[config.mk]
export PLATFORM = asap7
export DESIGN_NAME = id_ex_ctrl_skid_flat
export DESIGN_NICKNAME = d
export VERILOG_FILES = /design/src/rtl/id_ex_ctrl_skid_if.sv /design/src/rtl/id_ex_ctrl_skid.sv /design/src/flat_wrapper.sv
export SDC_FILE = /design/constraint.sdc
export NUM_CORES = 1
export LEC_CHECK = 0
export ABC_AREA = 1
export BUFFER_PORTS_ARGS = -buffer_cell BUFx2_ASAP7_75t_R
export CORE_MARGIN = 1
export CORE_UTILIZATION = 25
export CORNER = BC
export DETAILED_ROUTE_END_ITERATION = 16
export PLACE_DENSITY = 0.56
export SYNTH_ARGS = -nofsm -noshare
export SYNTH_HDL_FRONTEND = slang
export SYNTH_SLANG_ARGS = --single-unit
[constraint.sdc]
# times in ps, capacitances in fF
create_clock -name clk_i -period 211 [get_ports clk_i]
set_clock_uncertainty 5 [all_clocks]
set_input_delay 21.1 -clock clk_i [delete_from_list [all_inputs] [get_ports clk_i]]
set_output_delay 21.1 -clock clk_i [all_outputs]
set_load 0.5 [all_outputs]
[src/rtl/id_ex_ctrl_skid_if.sv]
// ID->EX control-bundle handshake interface.
//   ctrlD_i/validD_i/readyD_o : decode-side word, valid and ready
//   flush_i                   : drop every held word
//   ctrlE_o/validE_o/readyE_i : execute-side word, valid and ready
//   clr_cnt_i/stall_cnt_o     : stall counter clear and value
// master = environment driving the stage, slave = the stage itself.
interface id_ex_ctrl_skid_if #(
  parameter int unsigned CTRL_W   = 10,
  parameter int unsigned STALL_CW = 8
);
  logic [CTRL_W-1:0]   ctrlD_i;
  logic                validD_i;
  logic                readyD_o;
  logic                flush_i;
  logic [CTRL_W-1:0]   ctrlE_o;
  logic                validE_o;
  logic                readyE_i;
  logic                clr_cnt_i;
  logic [STALL_CW-1:0] stall_cnt_o;

  modport master (
    output ctrlD_i, validD_i, flush_i, readyE_i, clr_cnt_i,
    input  readyD_o, ctrlE_o, validE_o, stall_cnt_o
  );

  modport slave (
    input  ctrlD_i, validD_i, flush_i, readyE_i, clr_cnt_i,
    output readyD_o, ctrlE_o, validE_o, stall_cnt_o
  );
endinterface

[src/rtl/id_ex_ctrl_skid.sv]
// ID->EX control-word pipeline stage with valid/ready handshake.
//   clk_i  : rising-edge clock
//   rst_i  : synchronous active-high reset
//   bus    : id_ex_ctrl_skid_if.slave (decode side, execute side,
//            flush, stall counter clear/value)
// SKID_EN=1 registers readyD_o and parks one extra word in a skid
// entry; SKID_EN=0 keeps a single register with combinational ready.
// ctrlE_o is forced to zero whenever validE_o is low (bubble).
module id_ex_ctrl_skid #(
  parameter int unsigned CTRL_W   = 10,
  parameter bit          SKID_EN  = 1'b1,
  parameter int unsigned STALL_CW = 8
) (
  input logic              clk_i,
  input logic              rst_i,
  id_ex_ctrl_skid_if.slave bus
);

  typedef enum logic [1:0] {
    S_EMPTY = 2'd0,
    S_FULL  = 2'd1,
    S_SKID  = 2'd2
  } state_e;

  state_e              state_q, state_d;
  logic [CTRL_W-1:0]   main_q, main_d;
  logic [CTRL_W-1:0]   skid_q, skid_d;
  logic                rdy_q, rdy_d;
  logic [STALL_CW-1:0] cnt_q, cnt_d;

  logic                valid_e;
  logic                ready_d;
  logic                in_d;
  logic                out_e;

  // State register
  always_ff @(posedge clk_i) begin
    if (rst_i) begin
      state_q <= S_EMPTY;
      main_q  <= '0;
      skid_q  <= '0;
      rdy_q   <= 1'b1;
      cnt_q   <= '0;
    end else begin
      state_q <= state_d;
      main_q  <= main_d;
      skid_q  <= skid_d;
      rdy_q   <= rdy_d;
      cnt_q   <= cnt_d;
    end
  end

  // Next-state and datapath
  always_comb begin
    state_d = state_q;
    main_d  = main_q;
    skid_d  = skid_q;
    if (bus.flush_i) begin
      state_d = S_EMPTY;
      main_d  = '0;
      skid_d  = '0;
    end else begin
      unique case (state_q)
        S_EMPTY: begin
          if (in_d) begin
            state_d = S_FULL;
            main_d  = bus.ctrlD_i;
          end
        end
        S_FULL: begin
          if (in_d && out_e) begin
            main_d = bus.ctrlD_i;
          end else if (in_d && SKID_EN) begin
            // Only reachable with a registered ready; without the skid
            // entry, accepting while full implies the output drains.
            state_d = S_SKID;
            skid_d  = bus.ctrlD_i;
          end else if (out_e) begin
            state_d = S_EMPTY;
          end
        end
        S_SKID: begin
          if (out_e) begin
            state_d = S_FULL;
            main_d  = skid_q;
          end
        end
        default: begin
          state_d = S_EMPTY;
        end
      endcase
    end
    // Ready is a function of the next state so it leaves a flop.
    rdy_d = (state_d != S_SKID);
  end

  // Outputs and handshake decode
  always_comb begin
    valid_e = (state_q != S_EMPTY);
    if (SKID_EN) begin
      ready_d = rdy_q;
    end else begin
      ready_d = bus.readyE_i | ~valid_e;
    end
    in_d  = bus.validD_i & ready_d;
    out_e = valid_e & bus.readyE_i;
  end

  // Saturating stall counter; clear wins over increment, flush ignored.
  always_comb begin
    cnt_d = cnt_q;
    if (bus.clr_cnt_i) begin
      cnt_d = '0;
    end else if (valid_e && !bus.readyE_i && (cnt_q != '1)) begin
      cnt_d = cnt_q + 1'b1;
    end
  end

  assign bus.readyD_o    = ready_d;
  assign bus.validE_o    = valid_e;
  assign bus.ctrlE_o     = valid_e ? main_q : '0;
  assign bus.stall_cnt_o = cnt_q;

endmodule
[src/flat_wrapper.sv]
// flat-port wrapper written by rule: the top's interface ports become plain ports
module id_ex_ctrl_skid_flat 
#(
  parameter int unsigned CTRL_W   = 10,
  parameter bit          SKID_EN  = 1'b1,
  parameter int unsigned STALL_CW = 8
)
  (clk_i, rst_i, bus_ctrlD_i, bus_validD_i, bus_flush_i, bus_readyE_i, bus_clr_cnt_i, bus_readyD_o, bus_ctrlE_o, bus_validE_o, bus_stall_cnt_o);
  id_ex_ctrl_skid_if #(.CTRL_W(CTRL_W), .STALL_CW(STALL_CW)) bus_i ();
  input logic clk_i;
  input logic rst_i;
  input wire logic [$bits(bus_i.ctrlD_i)-1:0] bus_ctrlD_i;
  input wire logic [$bits(bus_i.validD_i)-1:0] bus_validD_i;
  input wire logic [$bits(bus_i.flush_i)-1:0] bus_flush_i;
  input wire logic [$bits(bus_i.readyE_i)-1:0] bus_readyE_i;
  input wire logic [$bits(bus_i.clr_cnt_i)-1:0] bus_clr_cnt_i;
  output wire logic [$bits(bus_i.readyD_o)-1:0] bus_readyD_o;
  output wire logic [$bits(bus_i.ctrlE_o)-1:0] bus_ctrlE_o;
  output wire logic [$bits(bus_i.validE_o)-1:0] bus_validE_o;
  output wire logic [$bits(bus_i.stall_cnt_o)-1:0] bus_stall_cnt_o;
  assign bus_i.ctrlD_i = bus_ctrlD_i;
  assign bus_i.validD_i = bus_validD_i;
  assign bus_i.flush_i = bus_flush_i;
  assign bus_i.readyE_i = bus_readyE_i;
  assign bus_i.clr_cnt_i = bus_clr_cnt_i;
  assign bus_readyD_o = bus_i.readyD_o;
  assign bus_ctrlE_o = bus_i.ctrlE_o;
  assign bus_validE_o = bus_i.validE_o;
  assign bus_stall_cnt_o = bus_i.stall_cnt_o;
  id_ex_ctrl_skid #(.CTRL_W(CTRL_W), .SKID_EN(SKID_EN), .STALL_CW(STALL_CW)) u_core (.clk_i(clk_i), .rst_i(rst_i), .bus(bus_i));
endmodule
==> flow_summary.yaml, run 1 <==
die:
  coreArea_um2: 101
  io-pin-count: 36
  die_y_um: 12.2
  start_util_pct: 25.7
  die_area_um2: 148
  die_width_um: 12.2
  placementRows: 37
synthesis:
  synthesis.area_um2: 25.9
  synth_cell_types: 20
  yosys_warnings: 1
  synth-seq-cells: 31
  synth-xor-area-share_pct: 2.48
  syn_nets: 237
  synth_cells: 221
  seq_area_frac_synth_pct: 34.9
  synth-simple-area-share_pct: 24.1
  avgSynthCellArea_um2: 0.117
  synth_compound_area_share_pct: 27.7
  synth_comb_area_leader: "compound AO/OA/AOI/OAI gates"
  synthAdderAreaFrac_pct: 0
cts:
  clockBufferDepth: 2
  path_clk_slew_ps: 21
  cts_tree: "done"
  clock_latency_ps: 37
  htree_levels: 2
  numCtsBuffers: 5
  cts.sinks: 31
  cts_setup_buffers: 0
  root_buffer: "BUFx2"
flow_run:
  drv_cap: 0
drt:
  drc: 0
  firstDrtPassIters: 2
  dr_wl_m4_um: 21
  viasPerCell: 5.15
  antenna_left: 0
  routed_wirelength_um: 448
  avgRoutedWirePerCell_um: 1.28
  drt_iter0_drc: 39
  wl_m2_um: 175
  dr_wl_m3_um: 214
  routed-via-count: 1797
global_route:
  grt_first_pass_wirelength_um: 766
  grt-busiest-layer: "M2"
  grtUsagem4_pct: 1.18
  globalRoutem3Util_pct: 7.86
  grt_pass1_vias: 1779
  track_usage_pct: 4.02
  grt.m2_usage_pct: 8.17
  grt_start_max_net_pins: 21
  grt_overflow: 0
timing:
  setup_tns_ps: 0
  grt_setup_unrepaired: "no"
  fin_crit_ps: 183
  tightest_slew_ps: 89.4
  finalHoldViolations: 0
  fmax_mhz: 5450
  whs_ps: 1.91
  relSlewSlack_pct: 72.1
  slew_violations: 0
  final.period_utilization_pct: 86.9
  finalSetupViolCount: 0
pwr:
  intPower_mw: 0.311
  power_frac_seq_pct: 53.2
  irDropWorstVdd_mv: 2.98
  p_clk_share_pct: 32.2
  totalPowerFinal_mw: 0.430
  power.density_nw_per_um2: 13400
  p_comb_share_pct: 14.5
  p_switching_mw: 0.119
  p_leak_nw: 17.4
  swShare_pct: 27.7
placed_design:
  port_buffers: 35
  dpl.hpwl_um: 353
  gp_congestion: 0.524
finish:
  nNetsFinal: 290
  area_growth_pct: 24.0
  drive_gt1_share_pct: 27.6
  diodes: 0
  nFillCells: 525
setup_path:
  critical_path_class: "flop to output pin"
  critPathCaptureType: "output pin"
  start_kind: "flop"
  crit_fanout: 11
  arrival_ps: 157
  cp_data_required_time_ps: 185
worst_hold_path:
  min_path_type: "input pin to flop"
run_status:
  status: "finished, final reports clean"
## final timing paths
check                                    startpoint                                     end  slack, ps  cells after the start
max                    u_core.state_q[0]$_SDFF_PP0_                          bus_ctrlE_o[1]         28                      3
max reg2reg  u_core.bus.stall_cnt_o[0]$_SDFFE_PP0P_  u_core.bus.stall_cnt_o[5]$_SDFFE_PP0P_         35                      6
min reg2reg  u_core.bus.stall_cnt_o[7]$_SDFFE_PP0P_  u_core.bus.stall_cnt_o[7]$_SDFFE_PP0P_         36                      1
min                                   bus_clr_cnt_i  u_core.bus.stall_cnt_o[1]$_SDFFE_PP0P_          2                      4
## layer usage
metal | part of all wire [%] | vias up
M1 | - | 786
M6 | 0 | 0
M2 | 39 | 910
M3 | 48 | 68
M7 | 0 | -
M4 | 4.7 | 33
M5 | 8.0 | 0
## through the flow
stage,util [%],cells,setup WS [ps],cell area [um^2]
4_1_cts,31.8,348,25.4,32.0
5_1_grt,31.8,349,19.4,32.1
3_3_place_gp,30.2,327,37.7,30.4
3_5_place_dp,30.2,327,37.1,30.4
2_1_floorplan,-,221,47.3,25.9
6_report,31.8,349,27.5,32.1
## timing repair
action	CTS	global route
hold buffers	13	1
gates resized for setup	0	0
endpoints found under the hold margin	10	1
## cell usage after synthesis (all sizes together)
library cell,count,area [um^2]
NAND2,22,1.98
NOR3,2,0.321
NAND3,2,0.321
AO21,12,1.05
AOI211,1,0.175
BUF,9,0.700
DFFHQN,31,9.04
XOR2,4,0.642
AOI21,28,3.27
OR2,1,0.0875
NOR2,31,2.83
INV,47,2.10
AND2,3,0.262
OAI21,23,2.68
AND3,5,0.437
## layout make-up
type	instances	area (um^2)	share of cell area [%]
Inverter	47	2.10	6.54
Sequential cell	31	9.04	28.1
Clock buffer	8	0.671	2.09
Multi-Input combinational cell	134	14.1	43.8
Tap cell	74	2.16	6.72
Timing Repair Buffer	55	4.10	12.8
## state kept, by name, indices dropped and copies added, names as in the netlist
| name | flops |
|---|---|
| u_core.bus.readyD_o | 1 |
| u_core.state_q | 2 |
| u_core.main_q | 10 |
| u_core.bus.stall_cnt_o | 8 |
| u_core.skid_q | 10 |
## power by group through the flow
| stage | logic [mW] | registers [mW] | clock network [mW] |
|---|---|---|---|
| floorplan | 0.0438 | 0.237 | 0 |
| global placement | 0.0574 | 0.238 | 0 |
| detailed placement | 0.0575 | 0.238 | 0 |
| CTS | 0.0627 | 0.229 | 0.143 |
| global route | 0.0662 | 0.229 | 0.148 |
| finish | 0.0624 | 0.229 | 0.139 |
## logic make-up after synthesis
| kind of cell | after synthesis |
|---|---|
| XOR/XNOR | 4 |
| AO/OA/AOI/OAI | 64 |
| flip-flops | 31 |
| buffers and inverters | 56 |
| AND/OR/NAND/NOR | 66 |
## worst max-delay path: stages, from the launching register on
cell      delay [ps]
DFFHQNx1          53
AND2x2            38
NOR2x1            11
BUFx2             14
## cells in the final DEF (no fill, tap or decap)
| cell | count |
|---|---|
| XOR2x2 | 4 |
| BUFx3 | 6 |
| NOR3x1 | 2 |
| NOR2x2 | 2 |
| INVx1 | 45 |
| AOI211x1 | 1 |
| NAND3x1 | 2 |
| DFFHQNx1 | 31 |
| AOI21x1 | 28 |
| NOR2x1 | 29 |
| OAI21x1 | 23 |
| INVx3 | 1 |
| BUFx2 | 55 |
| INVx2 | 1 |
| BUFx4f | 2 |
| AND3x1 | 5 |
| AND2x2 | 3 |
| OR2x2 | 1 |
| NAND2x1 | 21 |
| NAND2x2 | 1 |
| AO21x1 | 12 |
Power figures use the tool's default switching activity.
==> inputs of run 2 (changes only) <==
- HOLD_SLACK_MARGIN: unset -> 10.0
==> run 2 against run 1 <==
Net effect: largest power group unchanged; clock-buffer cell count stayed put; flip-flop and latch count stayed put; core utilization up 0.65 points; sequential share of layout area decreased by 0.56 points; design area increased by 2.0%; die area unchanged; highest routed layer unchanged.
==> flow_summary.yaml, run 2 (synthesis gave the netlist of run 1 again) <==
run_status:
  status: "finished, final reports clean"
die:
  die_area_um2: 148
  io-pin-count: 36
  coreArea_um2: 101
  die_y_um: 12.2
  die_width_um: 12.2
  placementRows: 37
  start_util_pct: 25.7
global_route:
  grt_overflow: 0
  track_usage_pct: 4.10
  grt_start_max_net_pins: 21
  grt_pass1_vias: 1835
  grt_first_pass_wirelength_um: 782
cts:
  root_buffer: "BUFx2"
  path_clk_slew_ps: 21
  numCtsBuffers: 5
  clock_latency_ps: 37
  htree_levels: 2
  cts_setup_buffers: 0
  cts.sinks: 31
  clockBufferDepth: 2
  cts_tree: "done"
finish:
  diodes: 0
  final_util_pct: 32.5
  area_growth_pct: 26.6
  drive_gt1_share_pct: 29.9
  nNetsFinal: 299
  final_common_cell: "BUFx2"
  final_cell_mix: "BUFx2 (64), INVx1 (45), DFFHQNx1 (31), NOR2x1 (29), AOI21x1 (28)"
timing:
  fin_crit_ps: 184
  setup_tns_ps: 0
  fmax_mhz: 5450
  slew_violations: 0
  tightest_slew_ps: 90.1
  finalHoldViolations: 0
  relSlewSlack_pct: 71.9
  final.period_utilization_pct: 87.0
  whs_ps: 11.1
  grt_setup_unrepaired: "no"
  finalSetupViolCount: 0
drt:
  drt_iter0_drc: 38
  routed_wirelength_um: 454
  routed-via-count: 1841
  avgRoutedWirePerCell_um: 1.27
  viasPerCell: 5.14
  antenna_left: 0
  firstDrtPassIters: 2
  drc: 0
pwr:
  power.density_nw_per_um2: 13200
  power_frac_seq_pct: 52.7
  p_switching_mw: 0.120
  p_comb_share_pct: 15.3
  p_leak_nw: 17.8
  p_clk_share_pct: 32.0
  swShare_pct: 27.7
  intPower_mw: 0.313
  irDropWorstVdd_mv: 3.01
flow_run:
  drv_cap: 0
placed_design:
  port_buffers: 35
  dpl.hpwl_um: 353
  gp_congestion: 0.524
setup_path:
  arrival_ps: 157
  crit_family: "flip-flops"
  path_cells: "AND2x2 -> NOR2x1 -> BUFx2"
  cp_data_required_time_ps: 185
  start_kind: "flop"
  crit_path_top_delay_cell: "DFFHQNx1"
  crit_fanout: 11
  critPathCaptureType: "output pin"
  critPathMaxStageDelay_ps: 53
  critical_path_class: "flop to output pin"
  crit_buf_inv: 1
worst_hold_path:
  min_path_type: "input pin to flop"
run 2: cell types whose count changed in the layout (fill, tap and decap cells not counted), sizes merged:
cell,before,now
BUF,63,72
run 2: power groups by stage:
stage	logic [mW]	registers [mW]	clock network, mW
finish	0.0662	0.229	0.139
floorplan	0.0438	0.237	0
detailed placement	0.0575	0.238	0
global placement	0.0574	0.238	0
CTS	0.0668	0.229	0.143
global route	0.0700	0.229	0.149
run 2: worst register-to-register path, stage by stage, from the launching register on:
cell and delay, ps:
DFFHQNx1 52, NOR2x2 23, NAND2x2 18, OAI21x1 25, INVx3 21, OAI21x1 12, AOI21x1 9
run 2: cell type report:
type                       count  area, um^2
multi-input combinational    134        14.1
clock buffer                   8       0.671
timing repair buffer          64        4.75
inverter                      47        2.10
sequential                    31        9.04
tap                           74        2.16
fill                         528        68.1
run 2: final timing paths:
path | slack, ps | endpoint | cells past startpoint | startpoint
setup / recovery | 27 | bus_ctrlE_o[1] | 3 | u_core.state_q[0]$_SDFF_PP0_
hold / removal | 11 | u_core.bus.stall_cnt_o[7]$_SDFFE_PP0P_ | 4 | rst_i
setup reg to reg | 35 | u_core.bus.stall_cnt_o[5]$_SDFFE_PP0P_ | 6 | u_core.bus.stall_cnt_o[0]$_SDFFE_PP0P_
hold reg to reg | 36 | u_core.bus.stall_cnt_o[7]$_SDFFE_PP0P_ | 1 | u_core.bus.stall_cnt_o[7]$_SDFFE_PP0P_
run 2: per-stage QoR:
step	total power, mW	setup slack [ps]	std cells	cell area [um^2]
2_1_floorplan	0.281	47.3	221	25.9
3_3_place_gp	0.295	37.7	327	30.4
3_5_place_dp	0.295	37.1	327	30.4
4_1_cts	0.438	25.4	358	32.8
5_1_grt	0.447	19.4	358	32.8
6_report	0.434	27.4	358	32.8
run 2: repair_timing:
item / 4_1_cts / 5_1_grt
setup endpoints to repair: 0 / 0
hold endpoints to repair: 23 / 0
resized for setup: 0 / 0
hold buffers: 23 / 0
run 2: per-layer routing:
metal	share of wire (%)	vias to the layer above	global-route usage (%)	routed length [um]
M2	39	947	8.32	179
M3	49	57	8.13	221
M4	4.2	33	1.18	19
M7	0	-	0	0
M1	-	804	-	-
M5	7.3	0	2.52	33
M6	0	0	0	0
